`src/rtl/pipe_control_unit.sv`:
```
// Pipelined MIPS main control: ID decode feeds the ID/EX, EX/MEM and MEM/WB control registers, one stage per cycle (ex +1, mem +2, wb +3).
// No handshake: freeze holds all stages, and a load-use stall or flush puts a bubble into ID/EX while later stages drain.
module pipe_control_unit #(
  parameter int REG_ADDR_W = 5,
  parameter bit EN_BNE     = 1'b1,
  parameter bit EN_JAL     = 1'b1
) (
  input  logic                  clk,
  input  logic                  reset,
  input  logic [5:0]            id_opcode,
  input  logic [REG_ADDR_W-1:0] id_rs,
  input  logic [REG_ADDR_W-1:0] id_rt,
  input  logic [REG_ADDR_W-1:0] id_rd,
  input  logic                  flush_id,
  input  logic                  freeze,
  output logic                  id_branch,
  output logic                  id_branch_ne,
  output logic                  id_jump,
  output logic                  load_use_stall,
  output logic                  ex_alu_src,
  output logic [2:0]            ex_alu_op,
  output logic                  ex_zero_ext,
  output logic [REG_ADDR_W-1:0] ex_dest,
  output logic                  ex_illegal,
  output logic                  mem_read,
  output logic                  mem_write,
  output logic [REG_ADDR_W-1:0] mem_dest,
  output logic                  mem_reg_write,
  output logic                  wb_reg_write,
  output logic                  wb_mem_to_reg,
  output logic                  wb_link,
  output logic [REG_ADDR_W-1:0] wb_dest
);

  localparam logic [5:0] OP_R    = 6'b000000;
  localparam logic [5:0] OP_J    = 6'b000010;
  localparam logic [5:0] OP_JAL  = 6'b000011;
  localparam logic [5:0] OP_BEQ  = 6'b000100;
  localparam logic [5:0] OP_BNE  = 6'b000101;
  localparam logic [5:0] OP_ADDI = 6'b001000;
  localparam logic [5:0] OP_SLTI = 6'b001010;
  localparam logic [5:0] OP_ANDI = 6'b001100;
  localparam logic [5:0] OP_ORI  = 6'b001101;
  localparam logic [5:0] OP_LW   = 6'b100011;
  localparam logic [5:0] OP_SW   = 6'b101011;

  typedef struct packed {
    logic                  aluSrc;
    logic [2:0]            aluOp;
    logic                  zeroExt;
    logic                  illegal;
    logic                  memRead;
    logic                  memWrite;
    logic                  regWrite;
    logic                  memToReg;
    logic                  link;
    logic [REG_ADDR_W-1:0] dest;
  } exCtrl_t;

  typedef struct packed {
    logic                  memRead;
    logic                  memWrite;
    logic                  regWrite;
    logic                  memToReg;
    logic                  link;
    logic [REG_ADDR_W-1:0] dest;
  } memCtrl_t;

  typedef struct packed {
    logic                  regWrite;
    logic                  memToReg;
    logic                  link;
    logic [REG_ADDR_W-1:0] dest;
  } wbCtrl_t;

  exCtrl_t  dec;
  exCtrl_t  idEx;
  memCtrl_t exMem;
  wbCtrl_t  memWb;
  logic     usesRt;
  logic     isBeq;
  logic     isBne;
  logic     isJump;

  always_comb begin
    dec    = '0;
    usesRt = 1'b0;
    isBeq  = 1'b0;
    isBne  = 1'b0;
    isJump = 1'b0;
    case (id_opcode)
      OP_R: begin
        dec.aluOp    = 3'b010;
        dec.regWrite = 1'b1;
        dec.dest     = id_rd;
        usesRt       = 1'b1;
      end
      OP_LW: begin
        dec.aluSrc   = 1'b1;
        dec.memRead  = 1'b1;
        dec.memToReg = 1'b1;
        dec.regWrite = 1'b1;
        dec.dest     = id_rt;
      end
      OP_SW: begin
        dec.aluSrc   = 1'b1;
        dec.memWrite = 1'b1;
        usesRt       = 1'b1;
      end
      OP_ADDI: begin
        dec.aluSrc   = 1'b1;
        dec.regWrite = 1'b1;
        dec.dest     = id_rt;
      end
      OP_ANDI: begin
        dec.aluSrc   = 1'b1;
        dec.aluOp    = 3'b011;
        dec.zeroExt  = 1'b1;
        dec.regWrite = 1'b1;
        dec.dest     = id_rt;
      end
      OP_ORI: begin
        dec.aluSrc   = 1'b1;
        dec.aluOp    = 3'b100;
        dec.zeroExt  = 1'b1;
        dec.regWrite = 1'b1;
        dec.dest     = id_rt;
      end
      OP_SLTI: begin
        dec.aluSrc   = 1'b1;
        dec.aluOp    = 3'b101;
        dec.regWrite = 1'b1;
        dec.dest     = id_rt;
      end
      OP_BEQ: begin
        dec.aluOp = 3'b001;
        usesRt    = 1'b1;
        isBeq     = 1'b1;
      end
      OP_BNE: begin
        if (EN_BNE) begin
          dec.aluOp = 3'b001;
          usesRt    = 1'b1;
          isBne     = 1'b1;
        end else begin
          dec.illegal = 1'b1;
        end
      end
      OP_J: isJump = 1'b1;
      OP_JAL: begin
        if (EN_JAL) begin
          isJump       = 1'b1;
          dec.regWrite = 1'b1;
          dec.link     = 1'b1;
          dec.dest     = REG_ADDR_W'(31);
        end else begin
          dec.illegal = 1'b1;
        end
      end
      default: dec.illegal = 1'b1;
    endcase
    // $0 is hard-wired; never let a write to it reach the register file or forwarding
    if (dec.dest == '0) dec.regWrite = 1'b0;
  end

  assign id_branch    = isBeq;
  assign id_branch_ne = isBne;
  assign id_jump      = isJump;

  assign load_use_stall = idEx.memRead && (idEx.dest != '0) &&
                          ((idEx.dest == id_rs) || (usesRt && (idEx.dest == id_rt)));

  always_ff @(posedge clk) begin
    if (reset) begin
      idEx  <= '0;
      exMem <= '0;
      memWb <= '0;
    end else if (!freeze) begin
      idEx  <= (load_use_stall || flush_id) ? '0 : dec;
      exMem <= '{memRead:  idEx.memRead,  memWrite: idEx.memWrite,
                 regWrite: idEx.regWrite, memToReg: idEx.memToReg,
                 link:     idEx.link,     dest:     idEx.dest};
      memWb <= '{regWrite: exMem.regWrite, memToReg: exMem.memToReg,
                 link:     exMem.link,     dest:     exMem.dest};
    end
  end

  assign ex_alu_src    = idEx.aluSrc;
  assign ex_alu_op     = idEx.aluOp;
  assign ex_zero_ext   = idEx.zeroExt;
  assign ex_dest       = idEx.dest;
  assign ex_illegal    = idEx.illegal;
  assign mem_read      = exMem.memRead;
  assign mem_write     = exMem.memWrite;
  assign mem_dest      = exMem.dest;
  assign mem_reg_write = exMem.regWrite;
  assign wb_reg_write  = memWb.regWrite;
  assign wb_mem_to_reg = memWb.memToReg;
  assign wb_link       = memWb.link;
  assign wb_dest       = memWb.dest;

endmodule
```
`config.mk`:
```
export PLATFORM = asap7
export DESIGN_NAME = pipe_control_unit
export DESIGN_NICKNAME = d
export VERILOG_FILES = /design/src/rtl/pipe_control_unit.sv
export SDC_FILE = /design/constraint.sdc
export NUM_CORES = 1
export LEC_CHECK = 0
export ABC_AREA = 1
export BUFFER_PORTS_ARGS = -buffer_cell BUFx2_ASAP7_75t_R
export CAP_MARGIN = 40
export CORE_ASPECT_RATIO = 0.9
export CORE_MARGIN = 1
export CORE_UTILIZATION = 25
export CORNER = BC
export CTS_CLUSTER_SIZE = 28
export DETAILED_ROUTE_END_ITERATION = 8
export SYNTH_ARGS = -nofsm -noshare
export SYNTH_HDL_FRONTEND = slang
export SYNTH_SLANG_ARGS = --single-unit
```
`constraint.sdc`:
```
# times in ps, capacitances in fF
create_clock -name clk -period 520 [get_ports clk]
set_input_delay 26 -clock clk [delete_from_list [all_inputs] [get_ports clk]]
set_output_delay 26 -clock clk [all_outputs]
set_load 2 [all_outputs]
```
==> flow_summary.toml, run 1 <==
[setup_path]
worstSetupPathType = "register to output pin"
cp-start-kind = "register"
max_stage_delay_ps = 49
crit_path_cell_trace = "XOR2x2 > NAND2x1 > OR4x1 > OAI21x1 > AND2x2 > BUFx2"
critPathCaptureType = "output pin"
path_max_fanout = 4
critPathRequiredTime_ps = 494
r2r_slack_ps = 322
reg2reg_depth = 8
cp_top_family = "flip-flops"
timing.rr.end = "ex_alu_op[2]$_SDFFE_PP0N_"
crit_buf_inv = 1
r2r-start = "ex_dest[4]$_SDFFE_PP0N_"
cpMaxStageDelayCell = "DFFHQNx1"
arrival_ps = 192

[run]
cap_violations = 0

[timing]
setup_ws_ps = 302
slew_headroom = 0.458
hold_viol = 0
tns_ps = 0
clock_skew_ps = 1.89
worstMarginPinSlew_ps = 173
finalSetupViolCount = 0
fin_crit_sh = 0.419
rsz0062_at_grt = "false"
max_freq_ghz = 4.59
fin_crit_ps = 218
finalMaxSlewViolations = 0

[clocking]
cts_hold_buffers = 0
cts_setup_buffers = 0
tritoncts = "done"
clk_latency_ps = 40
clk_pin_slew_ps = 15
cts_root_buffer = "BUFx4"
clockBufferDepth = 2
cts-resized-gates = 0
cts_buffers = 5
htreeDepth = 2
cts_num_sinks = 32

[yosys]
synthDistinctLibCells = 24
synthDominantCellAreaShare = 0.321
ys_ff_latch = 32
syn_nets = 278
yosys_warnings = 1
synth_top_cell_by_area = "DFFHQNx1"
syn_inst = 253
syn_area_um2 = 29.1
yosysSeqAreaShare = 0.321
synth_area_leaders = "DFFHQNx1 32%, NAND2x1 16%, AOI21x1 8.8%"
syn_area_per_cell_um2 = 0.115

[place]
post-place-ws_ps = 302
placedCellCount = 359
dpl.hpwl_um = 449
port-buffer-count = 55
gp_congestion = 0.506

[power]
pwr-share-seq = 0.494
clkPwrFrac = 0.316
p_comb_frac = 0.191
p_sw_mw = 0.0540
power.internal_mw = 0.146
sw_frac_of_total = 0.270
p_per_area_mw_per_mm2 = 5840
p_leak_nw = 21.1
ir_worst_vdd_mv = 1.24

[detailed_routing]
wl_m3_um = 233
drc = 0
wl_per_cell_um = 1.43
viasPerCell = 5.18
dr_total_vias = 1900
wl_m2_um = 228
wirelength_um = 526
wl_m4_um = 42
firstDrtPassIters = 4
drtAntennaViolNets = 0
drtIter0Drc = 35

[run_status]
outcome = "completed"

[die]
dieHeight_um = 12.2
initial_core_util = 0.257
core_area_um2 = 113
num_rows = 37
dieArea_um2 = 163
die_w_um = 13.4
ios = 56

[layout]
diodes = 0
stdcell_count = 367
finalNetCount = 317
synthToLayoutAreaGrowth_pct = 17.9
layout-drive-gt1-share = 0.348
fill_cells = 543

[global_routing]
grt_pass1_vias = 1874
grt_util_all_layers = 0.0419
grt_pass1_wl_um = 877
grt_max_degree = 51
overflow = 0

[worst_hold_path]
worstHoldStart = "reset"
min_to = "ex_alu_op[0]$_SDFFE_PP0N_"
min_path_type = "input port to register"
min_path_cells = 2
==> worst max path at each step <==
stage                                  startpoint                  endpoint  cells after the start
final                     ex_dest[4]$_SDFFE_PP0N_            load_use_stall                      6
after global routing      ex_dest[4]$_SDFFE_PP0N_            load_use_stall                      6
after CTS                 ex_dest[4]$_SDFFE_PP0N_            load_use_stall                      6
after detailed placement                   freeze   ex_illegal$_SDFFE_PP0N_                      6
after global placement               id_opcode[5]  ex_zero_ext$_SDFFE_PP0N_                     10
after floorplan                      id_opcode[5]   ex_alu_src$_SDFFE_PP0N_                     11
==> area by class of cell <==
cell class	count	area, um2	share of cell area
Clock buffer	8	0.773	0.0226
Inverter	52	2.29	0.0668
Multi-Input combinational cell	145	15.6	0.454
Sequential cell	32	9.33	0.272
Tap cell	74	2.16	0.0630
Timing Repair Buffer	56	4.16	0.121
==> routing by layer <==
| layer | global-route usage | vias up | share of wire |
|---|---|---|---|
| M7 | 0 | - | 0 |
| M6 | 0 | 0 | 0 |
| M5 | 0.0139 | 0 | 0.040 |
| M4 | 0.0198 | 27 | 0.080 |
| M3 | 0.0746 | 79 | 0.44 |
| M2 | 0.0979 | 949 | 0.43 |
| M1 | - | 845 | - |
==> synth_stat cells <==
| library cell | count |
|---|---|
| NOR2x2 | 2 |
| AND3x1 | 1 |
| AND5x1 | 2 |
| BUFx2 | 22 |
| OR3x1 | 1 |
| INVx1 | 51 |
| NAND2x1 | 53 |
| OR4x1 | 2 |
| BUFx6f | 2 |
| XOR2x2 | 7 |
| XNOR2x2 | 3 |
| DFFHQNx1 | 32 |
| NAND3x1 | 2 |
| OR2x2 | 3 |
| NOR3x1 | 2 |
| AND2x2 | 1 |
| OAI21x1 | 11 |
| AO21x1 | 1 |
| AOI21x1 | 22 |
| NAND2x2 | 3 |
| OA211x2 | 17 |
| OR3x2 | 1 |
| NOR2x1 | 11 |
| INVx2 | 1 |
==> power by group through the flow <==
| stage | sequential (mW) | clock [mW] | combinational (mW) |
|---|---|---|---|
| finish | 0.0987 | 0.0631 | 0.0382 |
| floorplan | 0.102 | 0 | 0.0289 |
| global placement | 0.102 | 0 | 0.0380 |
| global route | 0.0989 | 0.0669 | 0.0403 |
| detailed placement | 0.102 | 0 | 0.0386 |
| CTS | 0.0988 | 0.0643 | 0.0386 |
==> stage by stage <==
step	instance area (um2)	util	power (mW)	hold WS (ps)
after floorplan	29.1	-	0.130	40.4
after global placement	33.3	0.294	0.140	44.9
after detailed placement	33.5	0.296	0.140	45.2
after CTS	34.3	0.302	0.202	12.8
after global routing	34.3	0.302	0.206	12.9
final	34.3	0.302	0.200	12.1
==> kinds of logic after synthesis <==
family                 after synthesis  share of synthesized area
AO/OA/AOI/OAI                       51                      0.204
XOR/XNOR                            10                     0.0552
buffers and inverters               76                      0.144
flip-flops                          32                      0.321
AND/OR/NAND/NOR                     84                      0.276
==> worst reg2reg max path: stages, from the launching register on <==
cell and delay (ps):
DFFHQNx1 49, XOR2x2 26, AND3x1 14, NAND3x1 10, OAI21x1 11, AOI21x1 27, BUFx6f 24, OAI21x1 15
AOI21x1 10
==> layout by cell type (no fill, tap or decap), types with 3 or more instances in the layout <==
cell / count
NOR2x1: 11
NAND2x2: 3
AOI21x1: 22
XOR2x2: 7
OA211x2: 17
DFFHQNx1: 32
NAND2x1: 53
OAI21x1: 11
BUFx4: 5
OR2x2: 3
INVx1: 51
BUFx2: 57
XNOR2x2: 3
(Power assumes the default switching activity.)
==> inputs of run 2 (changes only) <==
Clock period 520 ps to 180 ps, I/O delays scaled along.
==> run 2 against run 1 <==
Compared with the run above:
- the run now ends with negative setup slack unresolved
- flip-flop and latch count stayed put
- worst hold slack worse by 11 ps
- clock power grew to 3.9 times the previous value
- combinational power grew to 3.1 times the previous value
- sequential share of layout area is 1.8 points lower
- highest routed layer unchanged
- total power grew to 3.3 times the previous value
- critical path depth stayed put
- largest cell class unchanged
- die area stayed put
- routed wire length is 3.2% higher
- core utilization is 2.2 points higher
- design area is 7.1% higher
- via count is 4.9% higher
==> flow_summary.toml, run 2 (synthesized netlist as in run 1, its figures left out) <==
[run_status]
outcome = "complete, but fails checks"
violations = "negative setup slack"

[timing]
slew_headroom = 0.793
max_freq_ghz = 5.11
fin_worst_hold_slack_ps = 1.43
finalSetupViolCount = 16
rsz0062_at_grt = "true"
fin_crit_ps = 196
clock_skew_ps = 2.36
setup_ws_ps = -15.9
fin_crit_sh = 1.09
hold_viol = 0
worstMarginPinSlew_ps = 66.3
finalMaxSlewViolations = 0

[setup_path]
worstSetupPathType = "register to output pin"
crit_buf_inv = 1
critPathRequiredTime_ps = 171
crit_path_cell_trace = "XOR2x2 > NAND2x1 > OR4x1 > OAI21x1 > AND2x2 > BUFx6f"
max_stage_delay_ps = 48
path_max_fanout = 4
arrival_ps = 187
timing.rr.end = "ex_alu_op[2]$_SDFFE_PP0N_"
r2r_slack_ps = -12
r2r-start = "ex_dest[1]$_SDFFE_PP0N_"
cp-start-kind = "register"
cpMaxStageDelayCell = "DFFHQNx1"
critPathCaptureType = "output pin"
reg2reg_depth = 9
cp_top_family = "flip-flops"

[die]
core_area_um2 = 113
die_w_um = 13.4
initial_core_util = 0.257
dieHeight_um = 12.2
num_rows = 37
dieArea_um2 = 163
ios = 56

[layout]
final_cell_mix = "55 x BUFx2, 51 x INVx1, 45 x NAND2x1, 32 x DFFHQNx1, 22 x AOI21x1"
layout-drive-gt1-share = 0.410
final_common_cell = "BUFx2"
diodes = 0
postLayoutCellArea_um2 = 36.7
finalNetCount = 334
synthToLayoutAreaGrowth_pct = 26.3
stdcell_count = 384

[power]
ir_worst_vdd_mv = 3.64
p_per_area_mw_per_mm2 = 17800
p_leak_nw = 24.0

[detailed_routing]
drtIter0Drc = 33
drtAntennaViolNets = 0
dr_total_vias = 1993
drc = 0
firstDrtPassIters = 2
viasPerCell = 5.19
wl_per_cell_um = 1.41
wirelength_um = 543

[clocking]
clockBufferDepth = 2
cts_buffers = 5
tritoncts = "done"
clk_latency_ps = 40
cts_root_buffer = "BUFx4"
clk_pin_slew_ps = 15
htreeDepth = 2
cts_num_sinks = 32

[global_routing]
grt_max_degree = 41
grt_pass1_vias = 1961
grt_util_all_layers = 0.0430
grt_pass1_wl_um = 910
overflow = 0

[place]
port-buffer-count = 55
placedCellCount = 371
post-place-ws_ps = -2.54
gp_congestion = 0.518
dpl.hpwl_um = 461
dpl_cell_area_um2 = 34.6

[worst_hold_path]
min_path_type = "input port to register"
worstHoldStart = "id_rt[3]"
min_to = "ex_dest[3]$_SDFFE_PP0N_"
min_path_cells = 5

[run]
cap_violations = 0
run 2: worst max-delay path by stage:
stage                             from                   endpoint  slack, ps  depth (start not counted)
2_1_floorplan  ex_dest[4]$_SDFFE_PP0N_  ex_alu_op[0]$_SDFFE_PP0N_         -3                          8
3_3_place_gp   ex_dest[1]$_SDFFE_PP0N_    ex_illegal$_SDFFE_PP0N_        0.2                          8
3_5_place_dp   ex_dest[1]$_SDFFE_PP0N_       idEx[9]$_SDFFE_PP0N_         -3                          8
4_1_cts        ex_dest[1]$_SDFFE_PP0N_             load_use_stall        -18                          6
5_1_grt        ex_dest[1]$_SDFFE_PP0N_             load_use_stall        -22                          6
6_report       ex_dest[1]$_SDFFE_PP0N_             load_use_stall        -16                          6
run 2: per-stage QoR:
| stage | total power [mW] | util | setup TNS, ps |
|---|---|---|---|
| after floorplan | 0.377 | - | -20.1 |
| after CTS | 0.654 | 0.317 | -17.9 |
| after global routing | 0.674 | 0.324 | -250 |
| final | 0.653 | 0.324 | -138 |
| after detailed placement | 0.409 | 0.305 | -9.12 |
| after global placement | 0.409 | 0.305 | 0 |
run 2: worst reg2reg max path: cells and delay by family, from the launching register on:
family	cells	stage delay, ps
flip-flops	1	48
AO/OA/AOI/OAI	4	48
buffers and inverters	2	36
XOR/XNOR	1	26
AND/OR/NAND/NOR	2	24
run 2: repair_timing:
| action | in CTS | in global routing |
|---|---|---|
| endpoints found under the setup margin | 2 | 15 |
| hold buffers | 1 | 0 |
| endpoints found under the hold margin | 7 | 0 |
| setup buffers | 0 | 3 |
| gates resized for setup | 3 | 9 |
| pin swaps | 0 | 6 |
| cloned | 1 | 0 |
run 2: area by class of cell:
type	count	area, um2
fillers	585	76.6
multi-input cells	145	16.0
flip-flops and latches	32	9.33
repair buffers	73	5.82
inverters	52	2.29
well taps	74	2.16
clock buffers	8	1.09
run 2: report_power, final:
part	switching [mW]	total, mW	internal (mW)	leakage (nW)
Clock	0.0939	0.248	0.154	0.924
Sequential	0.00635	0.285	0.278	5.22
Combinational	0.0651	0.120	0.0546	17.9
Total	0.165	0.653	0.487	24.0
run 2: routing by layer:
| layer | wire length (um) | track usage | share of wire |
|---|---|---|---|
| M2 | 245 | 0.105 | 0.45 |
| M3 | 224 | 0.0734 | 0.41 |
| M4 | 52 | 0.0195 | 0.096 |
| M5 | 21 | 0.0136 | 0.039 |
| M6 | 0 | 0 | 0 |
| M7 | 0 | 0 | 0 |
==> inputs of run 3 (changes only) <==
--- a/config.mk
+++ b/config.mk
@@ -12,3 +12,3 @@
 export CORE_MARGIN = 1
-export CORE_UTILIZATION = 25
+export CORE_UTILIZATION = 40
 export CORNER = BC
@@ -16,2 +16,3 @@
 export DETAILED_ROUTE_END_ITERATION = 8
+export PLACE_DENSITY = 0.66
 export SYNTH_ARGS = -nofsm -noshare
--- a/constraint.sdc
+++ b/constraint.sdc
@@ -4,2 +4,2 @@
 set_output_delay 9 -clock clk [all_outputs]
-set_load 2 [all_outputs]
+set_load 10 [all_outputs]
==> run 3 against run 2 <==
Compared with the run above:
- the run still ends with negative setup slack unresolved
- global-route usage rose by 1.4 points
- worst hold slack got worse by 1.2 ps
- design area fell by 2.4%
- critical path type unchanged
- largest cell class unchanged
==> flow_summary.toml, run 3 (synthesized netlist as in run 1, its figures left out) <==
[timing]
rsz0062_at_grt = "true"
slew_headroom = 0.790
fin_crit_sh = 1.12
max_freq_ghz = 4.94
worstMarginPinSlew_ps = 67.2
fin_worst_hold_slack_ps = 0.272
finalMaxSlewViolations = 0
hold_viol = 0
clock_skew_ps = 2.67
fin_crit_ps = 202
setup_ws_ps = -22.4
finalSetupViolCount = 9

[detailed_routing]
wirelength_um = 494
drtIter0Drc = 26
drc = 0
dr_total_vias = 1998
drtAntennaViolNets = 0
firstDrtPassIters = 2
wl_per_cell_um = 1.35
viasPerCell = 5.44

[global_routing]
overflow = 0
grt_util_all_layers = 0.0574
grt_pass1_wl_um = 831
grt_max_degree = 29
grt_pass1_vias = 1927

[layout]
synthToLayoutAreaGrowth_pct = 23.3
finalNetCount = 333
stdcell_count = 367
layout-drive-gt1-share = 0.408
postLayoutCellArea_um2 = 35.8
fill_cells = 427
final_common_cell = "BUFx2"
final_cell_mix = "60 x BUFx2, 51 x INVx1, 47 x NAND2x1, 31 x DFFHQNx1, 22 x AOI21x1"
diodes = 0

[run_status]
outcome = "complete, but fails checks"
violations = "negative setup slack"

[place]
gp_congestion = 0.505
placedCellCount = 356
dpl.hpwl_um = 414
dpl_cell_area_um2 = 34.2
port-buffer-count = 55

[setup_path]
critPathCaptureType = "output pin"
r2r-start = "ex_dest[2]$_SDFFE_PP0N_"
crit_path_start = "ex_dest[1]$_SDFFE_PP0N_"
path_max_fanout = 4
worstSetupPathType = "register to output pin"
arrival_ps = 193
cp-start-kind = "register"
critPathRequiredTime_ps = 171
reg2reg_depth = 7
crit_path_end = "load_use_stall"
timing.rr.end = "idEx[7]$_SDFFE_PP0N_"
r2r_slack_ps = -6

[clocking]
cts_hold_buffers = 0
clockBufferDepth = 2
clk_latency_ps = 37
clk_pin_slew_ps = 23
cts_buffers = 5
cts_num_sinks = 32
htreeDepth = 2
cts_root_buffer = "BUFx2"
tritoncts = "done"

[die]
initial_core_util = 0.417
core_area_um2 = 69.8
die_w_um = 11.0
ios = 56
dieArea_um2 = 111
dieHeight_um = 10.1
num_rows = 29

[power]
p_per_area_mw_per_mm2 = 16900
p_leak_nw = 23.6
ir_worst_vdd_mv = 5.52

[run]
cap_violations = 0

[worst_hold_path]
min_path_type = "input port to register"
[run 3: cell types whose count changed in the layout (fill, tap and decap cells not counted), sizes merged]
cell,previous run,this run
INV,52,53
BUF,81,79
[run 3: metrics by stage]
stage	util	setup slack [ps]	TNS, ps	power (mW)
detailed placement	0.490	-2.07	-11.7	0.436
global route	0.514	-29.6	-111	0.623
CTS	0.503	-24.2	-24.4	0.606
floorplan	-	-2.59	-20.5	0.404
global placement	0.490	-1.25	-2.40	0.435
finish	0.514	-22.4	-39.9	0.607
[run 3: how the worst min path moves through the flow]
stage / from / endpoint / slack [ps] / depth (start not counted)
final: id_rt[0] / ex_dest[0]$_SDFFE_PP0N_ / 0.3 / 5
after global routing: reset / ex_alu_op[1]$_SDFFE_PP0N_ / 0.7 / 3
after CTS: reset / ex_alu_src$_SDFFE_PP0N_ / 1 / 3
after detailed placement: reset / ex_alu_op[1]$_SDFFE_PP0N_ / 44 / 3
after global placement: reset / ex_alu_op[1]$_SDFFE_PP0N_ / 44 / 3
after floorplan: reset / ex_alu_op[1]$_SDFFE_PP0N_ / 23 / 2
[run 3: power by group]
part	internal (mW)	switching, mW
Clock	0.0847	0.0950
Sequential	0.277	0.00627
Combinational	0.0543	0.0903
[run 3: routing by layer]
| metal | track usage | vias to the layer above | wire length (um) |
|---|---|---|---|
| M1 | - | 877 | - |
| M2 | 0.127 | 1001 | 213 |
| M3 | 0.105 | 91 | 217 |
| M4 | 0.0270 | 29 | 37 |
| M5 | 0.0224 | 0 | 25 |
| M6 | 0 | 0 | 0 |
| M7 | 0 | - | 0 |
[run 3: cell type report]
| type | instances | area (um2) | area share |
|---|---|---|---|
| clock buffers | 7 | 0.671 | 0.0187 |
| clock inverters | 1 | 0.0729 | 0.00203 |
| inverters | 52 | 2.29 | 0.0639 |
| multi-input cells | 145 | 16.1 | 0.449 |
| flip-flops and latches | 32 | 9.35 | 0.261 |
| well taps | 58 | 1.69 | 0.0472 |
| repair buffers | 72 | 5.69 | 0.159 |
[run 3: what timing repair did]
item / 4_1_cts / 5_1_grt
setup endpoints to repair: 4 / 15
pin swaps: 0 / 8
endpoints found under the hold margin: 0 / 0
cloned: 0 / 1
setup buffers: 1 / 1
resized for setup: 3 / 10
[run 3: critical path, cell delays in order (launching register included)]
cell,delay [ps]
DFFHQNx2,51
XOR2x2,28
NAND2x1,6
OR4x1,26
OAI21x1,9
AND2x2,17
BUFx6f,16
